===== src/rtl/aibnd_dcc_dly_rep_cal.sv =====
`default_nettype none
// ============================================================================
// aibnd_dcc_dly_rep_cal : multi-channel DCC delay-replica SAR calibration
// Rev 1.0
// ============================================================================
module aibnd_dcc_dly_rep_cal #(
    parameter int NCH    = 2,
    parameter int CODE_W = 5,
    parameter int SETTLE = 4,
    parameter int CNT_W  = 4
) (
    input  logic                  clk,
    input  logic                  reset,
    input  logic [NCH-1:0]        idat_i,
    input  logic                  rb_dcc_byp_i,
    input  logic                  rb_cal_en_i,
    input  logic                  rb_ovr_en_i,
    input  logic [NCH*CODE_W-1:0] rb_code_ovr_i,
    input  logic [NCH-1:0]        pd_early_i,
    output logic [NCH-1:0]        clkrep_o,
    output logic [NCH*CODE_W-1:0] dly_code_o,
    output logic                  busy_o,
    output logic                  cal_done_o,
    output logic [NCH-1:0]        cal_err_o
);

    typedef enum logic [2:0] {
        S_IDLE   = 3'd0,
        S_SETTLE = 3'd1,
        S_SAMPLE = 3'd2,
        S_CHECK  = 3'd3,
        S_DONE   = 3'd4
    } state_t;

    localparam logic [CODE_W-1:0] c_MID       = {1'b1, {(CODE_W-1){1'b0}}};
    localparam logic [CODE_W-1:0] c_ONES      = {CODE_W{1'b1}};
    localparam logic [CNT_W-1:0]  c_SETTLE_M1 = CNT_W'(SETTLE - 1);

    state_t              state_q;
    logic [CODE_W-1:0]   code_q [NCH];
    logic [CODE_W-1:0]   code_d [NCH];
    logic [CODE_W-1:0]   mask_q;
    logic [CNT_W-1:0]    cnt_q;
    logic                cal_en_q;
    logic                busy_q;
    logic                done_q;
    logic [NCH-1:0]      err_q;
    logic [NCH-1:0]      err_d;
    logic                w_start;
    logic                w_abort;

    assign w_start = rb_cal_en_i & ~cal_en_q & ~rb_dcc_byp_i;
    assign w_abort = rb_dcc_byp_i | ~rb_cal_en_i;

    // Trial bit is cleared when the replica is late, then the next bit is tried.
    always_comb begin
        for (int i = 0; i < NCH; i++) begin
            code_d[i] = code_q[i];
            if (!pd_early_i[i]) begin
                code_d[i] = code_d[i] & ~mask_q;
            end
            code_d[i] = code_d[i] | (mask_q >> 1);
            err_d[i]  = ((code_q[i] == c_ONES) &&  pd_early_i[i]) ||
                        ((code_q[i] == '0)     && !pd_early_i[i]);
        end
    end

    // A zero bit pointer marks the final settle window ahead of the range check.
    always_ff @(posedge clk) begin
        if (reset) begin
            state_q  <= S_IDLE;
            for (int i = 0; i < NCH; i++) begin
                code_q[i] <= '0;
            end
            mask_q   <= '0;
            cnt_q    <= '0;
            cal_en_q <= 1'b0;
            busy_q   <= 1'b0;
            done_q   <= 1'b0;
            err_q    <= '0;
        end else begin
            cal_en_q <= rb_cal_en_i;
            case (state_q)
                S_IDLE: begin
                    if (w_start) begin
                        state_q <= S_SETTLE;
                        for (int i = 0; i < NCH; i++) begin
                            code_q[i] <= c_MID;
                        end
                        mask_q  <= c_MID;
                        cnt_q   <= c_SETTLE_M1;
                        busy_q  <= 1'b1;
                        done_q  <= 1'b0;
                        err_q   <= '0;
                    end
                end
                S_SETTLE: begin
                    if (w_abort) begin
                        state_q <= S_IDLE;
                        busy_q  <= 1'b0;
                        done_q  <= 1'b0;
                    end else if (cnt_q == '0) begin
                        state_q <= (mask_q == '0) ? S_CHECK : S_SAMPLE;
                    end else begin
                        cnt_q <= cnt_q - 1'b1;
                    end
                end
                S_SAMPLE: begin
                    if (w_abort) begin
                        state_q <= S_IDLE;
                        busy_q  <= 1'b0;
                        done_q  <= 1'b0;
                    end else begin
                        for (int i = 0; i < NCH; i++) begin
                            code_q[i] <= code_d[i];
                        end
                        mask_q  <= mask_q >> 1;
                        cnt_q   <= c_SETTLE_M1;
                        state_q <= S_SETTLE;
                    end
                end
                S_CHECK: begin
                    if (w_abort) begin
                        state_q <= S_IDLE;
                        busy_q  <= 1'b0;
                        done_q  <= 1'b0;
                    end else begin
                        err_q   <= err_d;
                        busy_q  <= 1'b0;
                        done_q  <= 1'b1;
                        state_q <= S_DONE;
                    end
                end
                S_DONE: begin
                    if (!rb_cal_en_i) begin
                        state_q <= S_IDLE;
                        done_q  <= 1'b0;
                    end
                end
                default: begin
                    state_q <= S_IDLE;
                    busy_q  <= 1'b0;
                    done_q  <= 1'b0;
                end
            endcase
        end
    end

    // Bypass beats override, override beats the calibrated code.
    for (genvar g = 0; g < NCH; g++) begin : g_ch
        assign dly_code_o[g*CODE_W +: CODE_W] =
            rb_dcc_byp_i ? '0 :
            rb_ovr_en_i  ? rb_code_ovr_i[g*CODE_W +: CODE_W] :
                           code_q[g];
    end

    assign clkrep_o   = idat_i;
    assign busy_o     = busy_q;
    assign cal_done_o = done_q;
    assign cal_err_o  = err_q;

endmodule
`default_nettype wire


===== config.mk =====
export PLATFORM = ihp-sg13g2
export DESIGN_NAME = aibnd_dcc_dly_rep_cal
export DESIGN_NICKNAME = d
export VERILOG_FILES = /design/src/rtl/aibnd_dcc_dly_rep_cal.sv
export SDC_FILE = /design/constraint.sdc
export NUM_CORES = 1
export LEC_CHECK = 0
export ABC_AREA = 1
export BUFFER_PORTS_ARGS = -buffer_cell sg13g2_buf_2
export CORE_ASPECT_RATIO = 0.75
export CORE_MARGIN = 35
export CORE_UTILIZATION = 55
export DETAILED_ROUTE_END_ITERATION = 8
export PLACE_DENSITY = 0.81
export SYNTH_ARGS = -nofsm -noshare
export SYNTH_HDL_FRONTEND = slang
export SYNTH_SLANG_ARGS = --single-unit

===== constraint.sdc =====
create_clock -name clk -period 1.4 [get_ports clk]
set_clock_uncertainty 0.1 [all_clocks]
set_input_delay 0.07 -clock clk [delete_from_list [all_inputs] [get_ports clk]]
set_output_delay 0.07 -clock clk [all_outputs]
set_load 0.03 [all_outputs]

=== Yosys cells after proc, flatten, opt, wreduce, memory -nomap -nowiden ===
Memories as Yosys holds them, arrays and structs flattened.
Index checks and enable logic that the tools add are counted.

* Bitwise gates (word level): 16
* Equality and inequality tests: 14
* Mux-type cells: 45
* $add $sub $neg: 1
* Reduce and logical (&&, ||, !) cells: 23

{| class="wikitable"
|+ Operators by type and width
! kind !! number
|-
| $mux 5 || 12
|-
| $mux 1 || 16
|-
| $mux 4 || 4
|-
| $logic_not 5->1 || 3
|-
| $mux 3 || 5
|-
| $pmux 3 s5 || 1
|-
| $reduce_and 3->1 || 5
|-
| $ne 2x2->1 const B || 6
|-
| $pmux 4 s3 || 1
|-
| $and 5x5->5 || 2
|-
| $eq 5x5->1 const B || 2
|-
| $or 5x4->5 || 2
|-
| $pmux 5 s2 || 1
|-
| $eq 3x2->1 const B || 2
|-
| $not 5->5 || 1
|-
| $or 1x1->1 || 5
|-
| $reduce_and 5->1 || 1
|-
| $logic_and 1x1->1 || 4
|-
| $logic_not 4->1 || 1
|-
| $mux 2 || 2
|-
| $not 1->1 || 4
|-
| $pmux 1 s4 || 1
|-
| $pmux 2 s2 || 1
|-
| $reduce_bool 2->1 || 2
|-
| other kinds (12) || 15
|}

* RAM bits: 10
* Memories: 1
* Output and inout port bits: 16
* Logic and storage cells: 107
* Input bits: 19
* Register bits: 17

{| class="wikitable"
|+ Memories
! name !! depth !! bits a word !! rd ports !! clocked after memory_dff !! wr ports !! line !! source
|-
| code_q || 2 || 5 || 2 || 0 || 2 || 40 || <nowiki>logic [CODE_W-1:0] code_q [NCH];</nowiki>
|}

=== Logic depth before layout (Yosys ltp) ===
Gate-level depths: netlist (run 1).

* Word-level depth: 9
* Gate-level depth with buffers: 9
* Depth with buffers taken out: 9

=== Worst setup path after synthesis (run 1) ===
OpenSTA, ideal clock, no wires.

* Path kind: register to register
* From: reg state_q[2]
* To: mem code_q[1][4], in the netlist code_q[0][9]
* Slack: 361 ps
* Path buffers: 1
* Clock period less this slack: 1039 ps
* Data required time: 1180 ps
* Arrival time: 819 ps
* Cell stages (with the launch flop): 9
* Setup time: 120 ps
* Path through: dfrbpq_1 > nor2_1 > nand3_1 > nor2_2 > buf_8 > o21ai_1 > nand2_1 > nand2_1 > nand2_1

{| class="wikitable"
|+ RTL lines
! element !! line !! source
|-
| from (decl) || 39 || <nowiki>state_t state_q;</nowiki>
|-
| from (signal assigned) || 103 || <nowiki>state_q <= (mask_q == '0) ? S_CHECK : S_SAMPLE;</nowiki>
|-
| to (decl) || 40 ||
|}

==> results of run 1 <==
## routing by layer
metal   part of all wire  vias up  global-route usage
Metal3              0.46       16             0.06716
Metal5                 0        -                   0
Metal4             0.015        0                   0
Metal1                 -      825                   -
Metal2              0.53      648             0.09507
## state kept, by name, indices dropped and copies added, names as in the netlist
name and count:
code_q 10, mask_q 5, cnt_q 4, state_q 3
cal_err_o 2, busy_o 1, cal_done_o 1, cal_en_q 1
## power by group through the flow
stage	clock network, W	logic (W)	registers [W]
2_1_floorplan	0	0.000112	0.00110
5_1_grt	0.000332	0.000190	0.00108
6_report	0.000293	0.000172	0.00108
3_5_place_dp	0	0.000167	0.00110
4_1_cts	0.000305	0.000171	0.00108
3_3_place_gp	0	0.000165	0.00110
## placed cells by master (no fill, tap or decap), drive strengths merged
| cell | Yosys | final |
|---|---|---|
| dfrbpq | 27 | 27 |
| tiehi | 1 | 27 |
| nor3 | 11 | 11 |
| o21ai | 37 | 37 |
| nor2 | 22 | 22 |
| nand4 | 5 | 5 |
| nand2b | 2 | 2 |
| nor2b | 6 | 6 |
| a21oi | 24 | 24 |
| inv | 32 | 33 |
| dlygate4sd3 | 0 | 2 |
| nand3 | 8 | 8 |
| nand2 | 31 | 31 |
| buf | 6 | 44 |
## worst paths after layout
check,from,end,cells after the start
max,state_q[2],code_q[0][7],6
min,idat_i[0],clkrep_o[0],0
max reg2reg,state_q[2],code_q[0][7],6
min reg2reg,cal_err_o[0],cal_err_o[0],2
## layout make-up
class / instances / area, um2
repair buffers: 41 / 370.1
clock buffers: 5 / 72.58
clock inverters: 1 / 5.443
flip-flops and latches: 27 / 1323
multi-input cells: 146 / 1259
tie cells: 27 / 196.0
inverters: 32 / 185.1
fillers: 233 / 1297
## critical path, delay by kind of cell, from the launching register on
family          cells  cell delay, ns
buf+inv             1            0.16
flops               1            0.21
compound gates      2            0.12
simple gates        3            0.56
## through the flow
step | cell area [um2] | setup slack, ns
3_5_place_dp | 3300 | 0.1528
5_1_grt | 3411 | 0.007619
3_3_place_gp | 3300 | 0.2212
4_1_cts | 3411 | 0.1266
2_1_floorplan | 3041 | 0.3609
6_report | 3411 | 0.1247
## cells by family after synthesis
| logic type | share of synthesized area |
|---|---|
| and+or+nand+nor | 0.2475 |
| DFF | 0.4637 |
| AOI/OAI and AO/OA | 0.1940 |
| buffers and inverters | 0.09224 |
| other | 0.002545 |
## timing repair
item | CTS | global route
hold buffers | 2 | 0
setup buffers | 0 | 0
hold endpoints to repair | 1 | 0
==> impl_metrics.py, run 1 <==
metrics = {
    "run_status": {
        "status": "finished clean",
    },
    "power_and_ir_drop": {
        "p_per_area_mw_per_mm2": 453.5,
        "combPwrFrac": 0.111,
        "leakagePower_nw": 97.74,
        "peakVddDrop_mv": 4.276,
        "power_w": 0.001547,
        "intPower_w": 0.001267,
        "p_clk_frac": 0.189,
        "p_switching_w": 0.0002795,
        "power_frac_seq": 0.700,
        "switching_share": 0.1807,
    },
    "layout": {
        "drive_above_1_share": 0.1613,
        "finalNonFillerCells": 279,
        "fin_util": 0.7245,
        "nNetsFinal": 299,
        "diodes": 0,
        "area_growth_pct": 19.59,
    },
    "routing": {
        "wl_metal3_um": 2686,
        "dr_wl_metal4_um": 87,
        "wl_metal2_um": 3128,
        "first_pass_iters": 4,
        "drtIter0Drc": 103,
        "routedWlPerCell_um": 21.15,
        "antenna_left": 0,
        "drc_errors": 0,
        "vias_per_cell": 5.337,
        "routed_wirelength_um": 5901,
        "vias": 1489,
    },
    "min_path": {
        "hold_class": "primary input to output port",
    },
    "floorplan": {
        "dieArea_mm2": 0.02027,
        "core_area_mm2": 0.004708,
        "num_rows": 15,
        "tapCellCount": 0,
        "start_util": 0.6058,
        "num_io_pins": 35,
        "die_w_um": 153.2,
        "die_h_um": 132.4,
    },
    "place": {
        "place.gp.congestion": 0.4740,
        "place_inst": 271,
        "io_buffer_count": 30,
        "hpwlAfterDp_um": 4839,
    },
    "clocking": {
        "htree_levels": 2,
        "cts_resized": 0,
        "clkTransAtPathRegs_ns": 0.05,
        "clock_sinks": 27,
        "clockRootBuffer": "buf_4",
        "cts_tree": "built",
        "clockBufferDepth": 2,
        "insertion_delay_ns": 0.20,
        "cts_buffers": 5,
    },
    "synthesis": {
        "ys_warn_count": 1,
        "ys_seq_area_frac": 0.4637,
        "netlist_top_cells_count": "o21ai_1, nand2_1, inv_1, dfrbpq_1, a21oi_1",
        "synthFlopType": "dfrbpq_1",
        "syn_area_per_cell_um2": 13.45,
        "synthCells": 212,
        "yosys.area.top_type_share": 0.4637,
        "synth_most_common_cell": "o21ai_1",
        "netlist_area_mm2": 0.002852,
        "yosys.area.top_type": "dfrbpq_1",
        "synth_cell_types": 19,
        "synth_area_leaders": "dfrbpq_1, o21ai_1, a21oi_1",
        "yosys_register_bits": 27,
    },
    "setup_path": {
        "path_cells": "nor2_1, nand3_1, nor2_2, buf_1, o21ai_1, o21ai_1",
        "slowest_stage": "nand3_1",
        "cp.required_ns": 1.37,
        "critPathMaxFanout": 8,
        "critPathCaptureType": "register",
        "crit_type": "register to register",
        "startpoint_type": "register",
        "critPathArrivalTime_ns": 1.25,
        "reg2reg_slack_ns": 0.12,
        "slowest_delay_ns": 0.23,
        "cpMostUsedCell": "o21ai_1",
    },
    "grt": {
        "grt_pass1_wl_um": 9136,
        "gr-total-overflow": 0,
        "grt_use_total": 0.03985,
        "grt_max_degree": 9,
        "grt_pass1_vias": 1545,
        "grt_antenna_before_repair": 0,
    },
    "timing": {
        "period_minus_slack_ns": 1.275,
        "setup_tns_ns": 0,
        "whs_ns": 0.04003,
        "fin_crit_sh": 0.9109,
        "drv_slew": 0,
        "hold_viol": 0,
        "tightest_slew_ns": 0.2261,
        "fmax_mhz": 784.1,
        "rsz0062_at_grt": "false",
        "maxSlewHeadroom": 0.9098,
        "drv_fanout": 0,
        "setup_viol": 0,
    },
    "flow_run": {
        "cap_viol_max_count": 0,
    },
}
Power figures use the tool's default switching activity.
==> run 2, diff against run 1 <==
--- a/config.mk
+++ b/config.mk
@@ -9,9 +9,9 @@
 export BUFFER_PORTS_ARGS = -buffer_cell sg13g2_buf_2
 export CORE_ASPECT_RATIO = 0.75
 export CORE_MARGIN = 35
-export CORE_UTILIZATION = 55
+export CORE_UTILIZATION = 50
 export DETAILED_ROUTE_END_ITERATION = 8
-export PLACE_DENSITY = 0.81
+export PLACE_DENSITY = 0.74
 export SYNTH_ARGS = -nofsm -noshare
 export SYNTH_HDL_FRONTEND = slang
 export SYNTH_SLANG_ARGS = --single-unit
==> impl_metrics.py, run 2 (synthesis results as in run 1) <==
metrics = {
    "flow_run": {
        "cap_viol_max_count": 0,
    },
    "layout": {
        "diodes": 0,
        "largestRegisters": "code_q: 10 flops, mask_q: 5 flops, cnt_q: 4 flops",
        "fillers": 274,
        "final_common_cell": "o21ai_1",
        "area_growth_pct": 20.93,
        "fin_util": 0.6564,
        "most-common-layout-cells": "o21ai_1, buf_2, inv_1, nand2_1",
        "nNetsFinal": 304,
        "largest_reg_flops": 10,
        "top_register": "code_q",
        "drive_above_1_share": 0.1620,
    },
    "power_and_ir_drop": {
        "intPower_w": 0.001267,
        "power_frac_seq": 0.702,
        "peakVddDrop_mv": 3.051,
        "combPwrFrac": 0.112,
        "leakagePower_nw": 128.8,
        "p_per_area_mw_per_mm2": 447.3,
        "p_switching_w": 0.0002761,
        "p_clk_frac": 0.187,
        "switching_share": 0.1789,
    },
    "routing": {
        "vias": 1555,
        "drtIter0Drc": 71,
        "dr_wl_metal4_um": 124,
        "wl_metal2_um": 2869,
        "vias_per_cell": 5.475,
        "drc_errors": 0,
        "first_pass_iters": 4,
        "routed_wirelength_um": 5980,
        "wl_metal3_um": 2982,
        "routedWlPerCell_um": 21.06,
        "antenna_left": 0,
    },
    "timing": {
        "period_minus_slack_ns": 1.357,
        "maxSlewHeadroom": 0.9032,
        "tightest_slew_ns": 0.2427,
        "whs_ns": 0.04002,
        "fmax_mhz": 736.7,
        "setup_tns_ns": 0,
        "drv_slew": 0,
        "drv_fanout": 0,
        "hold_viol": 0,
        "setup_viol": 0,
        "fin_crit_sh": 0.9696,
        "rsz0062_at_grt": "false",
    },
    "floorplan": {
        "start_util": 0.5428,
        "num_io_pins": 35,
        "core_area_mm2": 0.005255,
        "num_rows": 16,
        "die_h_um": 135.4,
        "tapCellCount": 0,
        "dieArea_mm2": 0.02129,
        "die_w_um": 157.2,
    },
    "clocking": {
        "clockRootBuffer": "buf_4",
        "clkTransAtPathRegs_ns": 0.04,
        "clock_sinks": 27,
        "cts_tree": "built",
        "insertion_delay_ns": 0.19,
        "htree_levels": 2,
        "cts_buffers": 5,
        "clockBufferDepth": 2,
    },
    "grt": {
        "grt_pass1_wl_um": 8928,
        "grt_max_degree": 9,
        "grt_pass1_vias": 1540,
        "gr-total-overflow": 0,
        "grt_antenna_before_repair": 0,
        "grt_use_total": 0.03706,
    },
    "setup_path": {
        "crit_family": "buffers and inverters",
        "crit_buf_inv": 5,
        "critPathMaxFanout": 8,
        "startpoint_type": "primary input",
        "crit_type": "primary input to register",
        "slowest_stage": "dlygate4sd3_1",
        "slowest_delay_ns": 0.35,
        "path_cells": "dlygate4sd3_1, buf_2, inv_4, nor2_2, nand3_1, inv_2, nor2_2, nand2_2, buf_2, o21ai_1",
        "critPathArrivalTime_ns": 1.33,
        "critPathCaptureType": "register",
        "cp.required_ns": 1.37,
    },
    "place": {
        "io_buffer_count": 30,
        "hpwlAfterDp_um": 4847,
        "place.gp.congestion": 0.5231,
    },
    "min_path": {
        "hold_class": "primary input to output port",
    },
    "run_status": {
        "status": "finished clean",
    },
}
run 2: final cells by class:
type | instances | area, um2 | area share
Clock buffer | 5 | 72.58 | 0.02104
Clock inverter | 1 | 5.443 | 0.001578
Inverter | 32 | 185.1 | 0.05366
Multi-Input combinational cell | 146 | 1259 | 0.3651
Sequential cell | 27 | 1323 | 0.3835
Tie cell | 27 | 196.0 | 0.05681
Timing Repair Buffer | 46 | 408.2 | 0.1184
run 2: timing repair:
item	4_1_cts	5_1_grt
setup endpoints to repair	0	10
gates resized for setup	0	0
hold endpoints to repair	2	0
setup buffers	0	7
hold buffers	2	0
run 2: path summary, 6_finish.rpt:
check / startpoint / end / slack, ns / cells past startpoint
setup / recovery: rb_cal_en_i / code_q[0][5] / 0.04 / 10
hold / removal: idat_i[0] / clkrep_o[0] / 0.04 / 0
setup reg to reg: state_q[2] / code_q[0][5] / 0.17 / 7
hold reg to reg: cal_err_o[1] / cal_err_o[1] / 0.21 / 2
run 2: power by group through the flow:
stage	registers [W]	clock network (W)	logic [W]
after CTS	0.00108	0.000296	0.000170
after global routing	0.00108	0.000324	0.000189
final	0.00108	0.000288	0.000172
after global placement	0.00110	0	0.000164
after floorplan	0.00110	0	0.000112
after detailed placement	0.00110	0	0.000166
run 2: worst register-to-register path: stages (launching register included):
cell and delay [ns]:
dfrbpq_1 0.22, nor2_1 0.10, nand3_1 0.20, inv_2 0.11
nor2_2 0.07, nand2_2 0.09, buf_2 0.15, o21ai_1 0.07
run 2: through the flow:
| stage | instances | cell area, um2 | worst slack [ns] | power [W] |
|---|---|---|---|---|
| 2_1_floorplan | 238 | 3041 | 0.3609 | 0.001208 |
| 3_3_place_gp | 269 | 3288 | 0.2265 | 0.001260 |
| 3_5_place_dp | 269 | 3288 | 0.1575 | 0.001262 |
| 4_1_cts | 277 | 3398 | 0.03552 | 0.001548 |
| 5_1_grt | 284 | 3449 | 0.007286 | 0.001596 |
| 6_report | 284 | 3449 | 0.04262 | 0.001543 |
run 2: per-layer routing:
layer | share of wire | vias to the layer above | GRT usage
Metal1 | - | 835 | -
Metal2 | 0.48 | 679 | 0.08117
Metal5 | 0.00050 | - | 0
Metal3 | 0.50 | 39 | 0.06823
Metal4 | 0.021 | 2 | 0
==> run 3, diff against run 2 <==
--- a/config.mk
+++ b/config.mk
@@ -7,11 +7,13 @@
 export LEC_CHECK = 0
 export ABC_AREA = 1
 export BUFFER_PORTS_ARGS = -buffer_cell sg13g2_buf_2
+export CELL_PAD_IN_SITES_DETAIL_PLACEMENT = 0
+export CELL_PAD_IN_SITES_GLOBAL_PLACEMENT = 1
 export CORE_ASPECT_RATIO = 0.75
 export CORE_MARGIN = 35
-export CORE_UTILIZATION = 50
+export CORE_UTILIZATION = 45
 export DETAILED_ROUTE_END_ITERATION = 8
-export PLACE_DENSITY = 0.74
+export PLACE_DENSITY_LB_ADDON = 0.1
 export SYNTH_ARGS = -nofsm -noshare
 export SYNTH_HDL_FRONTEND = slang
 export SYNTH_SLANG_ARGS = --single-unit
==> constraint.sdc (replaced) <==
create_clock -name clk -period 1.7 [get_ports clk]
set_clock_uncertainty 0.1 [all_clocks]
set_input_delay 0.085 -clock clk [delete_from_list [all_inputs] [get_ports clk]]
set_output_delay 0.085 -clock clk [all_outputs]
set_load 0.03 [all_outputs]
==> impl_metrics.py, run 3 (synthesis results as in run 1) <==
metrics = {
    "place": {
        "place.gp.congestion": 0.4628,
        "hpwlAfterDp_um": 4800,
        "io_buffer_count": 30,
    },
    "layout": {
        "fillers": 346,
        "diodes": 0,
        "most-common-layout-cells": "o21ai_1, buf_2, inv_1, nand2_1",
        "fin_util": 0.5784,
        "drive_above_1_share": 0.1661,
        "nNetsFinal": 297,
        "multi_input_area_mm2": 0.001259,
        "ff_latch_area_mm2": 0.001323,
        "largestRegisters": "code_q: 10 flops, mask_q: 5 flops, cnt_q: 4 flops",
        "top_register": "code_q",
        "largest_reg_flops": 10,
        "area_growth_pct": 19.47,
        "final_common_cell": "o21ai_1",
    },
    "routing": {
        "first_pass_iters": 4,
        "antenna_left": 0,
        "routed_wirelength_um": 5741,
        "vias": 1471,
        "drtIter0Drc": 27,
        "drc_errors": 0,
        "routedWlPerCell_um": 20.73,
        "vias_per_cell": 5.310,
    },
    "setup_path": {
        "critPathCaptureType": "register",
        "path_cells": "dlygate4sd3_1, buf_2, inv_4, nor2_2, nand3_1, inv_2, nor2_2, nand2_2, buf_2, nand2_1, nand2_1, nand2_1",
        "crit_type": "primary input to register",
        "critPathArrivalTime_ns": 1.43,
        "critPathMaxFanout": 8,
        "cp.required_ns": 1.68,
        "reg2reg_depth": 9,
        "slowest_stage": "dlygate4sd3_1",
        "cpMostUsedCell": "nand2_1",
        "slowest_delay_ns": 0.35,
        "startpoint_type": "primary input",
    },
    "clocking": {
        "postCtsSetupRepairBufs": 0,
        "clkTransAtPathRegs_ns": 0.05,
        "clockBufferDepth": 2,
        "insertion_delay_ns": 0.19,
        "cts_resized": 0,
        "htree_levels": 2,
        "cts_buffers": 5,
        "cts_tree": "built",
        "ctsHoldBuffers": 3,
        "clockRootBuffer": "buf_4",
        "clock_sinks": 27,
    },
    "floorplan": {
        "dieArea_mm2": 0.02250,
        "tapCellCount": 0,
        "num_io_pins": 35,
        "core_area_mm2": 0.005891,
        "die_h_um": 138.9,
        "die_w_um": 161.9,
        "num_rows": 17,
        "start_util": 0.4841,
    },
    "power_and_ir_drop": {
        "leakagePower_nw": 166.3,
        "p_per_area_mw_per_mm2": 371.6,
        "peakVddDrop_mv": 3.208,
    },
    "timing": {
        "period_minus_slack_ns": 1.452,
        "fin_crit_sh": 0.8542,
        "tightest_slew_ns": 0.2376,
        "hold_viol": 0,
        "setup_tns_ns": 0,
        "drv_slew": 0,
        "maxSlewHeadroom": 0.9053,
        "rsz0062_at_grt": "false",
        "drv_fanout": 0,
        "fmax_mhz": 688.6,
        "setup_viol": 0,
    },
    "grt": {
        "grt_pass1_wl_um": 9000,
        "gr-total-overflow": 0,
        "grt_max_degree": 9,
        "grt_use_total": 0.03472,
        "grt_antenna_before_repair": 0,
        "grt_pass1_vias": 1505,
    },
    "min_path": {
        "hold_class": "primary input to output port",
        "worstHoldPathCells": 0,
    },
    "flow_run": {
        "cap_viol_max_count": 0,
    },
    "run_status": {
        "status": "finished clean",
    },
}
run 3: cell count changes in the layout (fill, tap and decap cells not counted), sizes merged:
cell / change
buf: -8
dlygate4sd3: +1
run 3: final timing paths:
check               start  slack [ns]            to
max           rb_cal_en_i        0.25  code_q[0][9]
min             idat_i[1]        0.07   clkrep_o[1]
max reg2reg    state_q[2]        0.37  code_q[0][9]
min reg2reg  cal_err_o[0]        0.21  cal_err_o[0]
run 3: final cells by class:
type                    instances  area share
flip-flops and latches         27      0.3882
multi-input cells             146      0.3695
repair buffers                 39      0.1076
tie cells                      27     0.05751
inverters                      32     0.05431
clock buffers                   5     0.02130
clock inverters                 1    0.001597
run 3: critical path: cells and delay by family:
family	cells	cell delay (ns)
buffers and inverters	5	0.72
AND/OR/NAND/NOR	7	0.62
run 3: power breakdown:
group / switching (W) / internal, W
Sequential: 0.0000103 / 0.000880
Clock: 0.000127 / 0.000110
Combinational: 0.0000857 / 0.0000526
Total: 0.000223 / 0.00104
run 3: stage by stage:
step	power (W)	area (um2)	setup slack, ns	hold WS (ns)	std cells
after floorplan	0.0009944	3041	0.6609	0.06377	238
after global placement	0.001038	3280	0.4406	0.07012	268
after detailed placement	0.001038	3280	0.3855	0.07012	268
after CTS	0.001280	3407	0.2492	0.07012	277
after global routing	0.001313	3407	0.1506	0.07020	277
final	0.001266	3407	0.2478	0.07003	277
run 3: layer usage:
metal | routed length, um | global-route usage
Metal2 | 3117 | 0.08169
Metal3 | 2571 | 0.05925
Metal4 | 52 | 0
Metal5 | 0 | 0
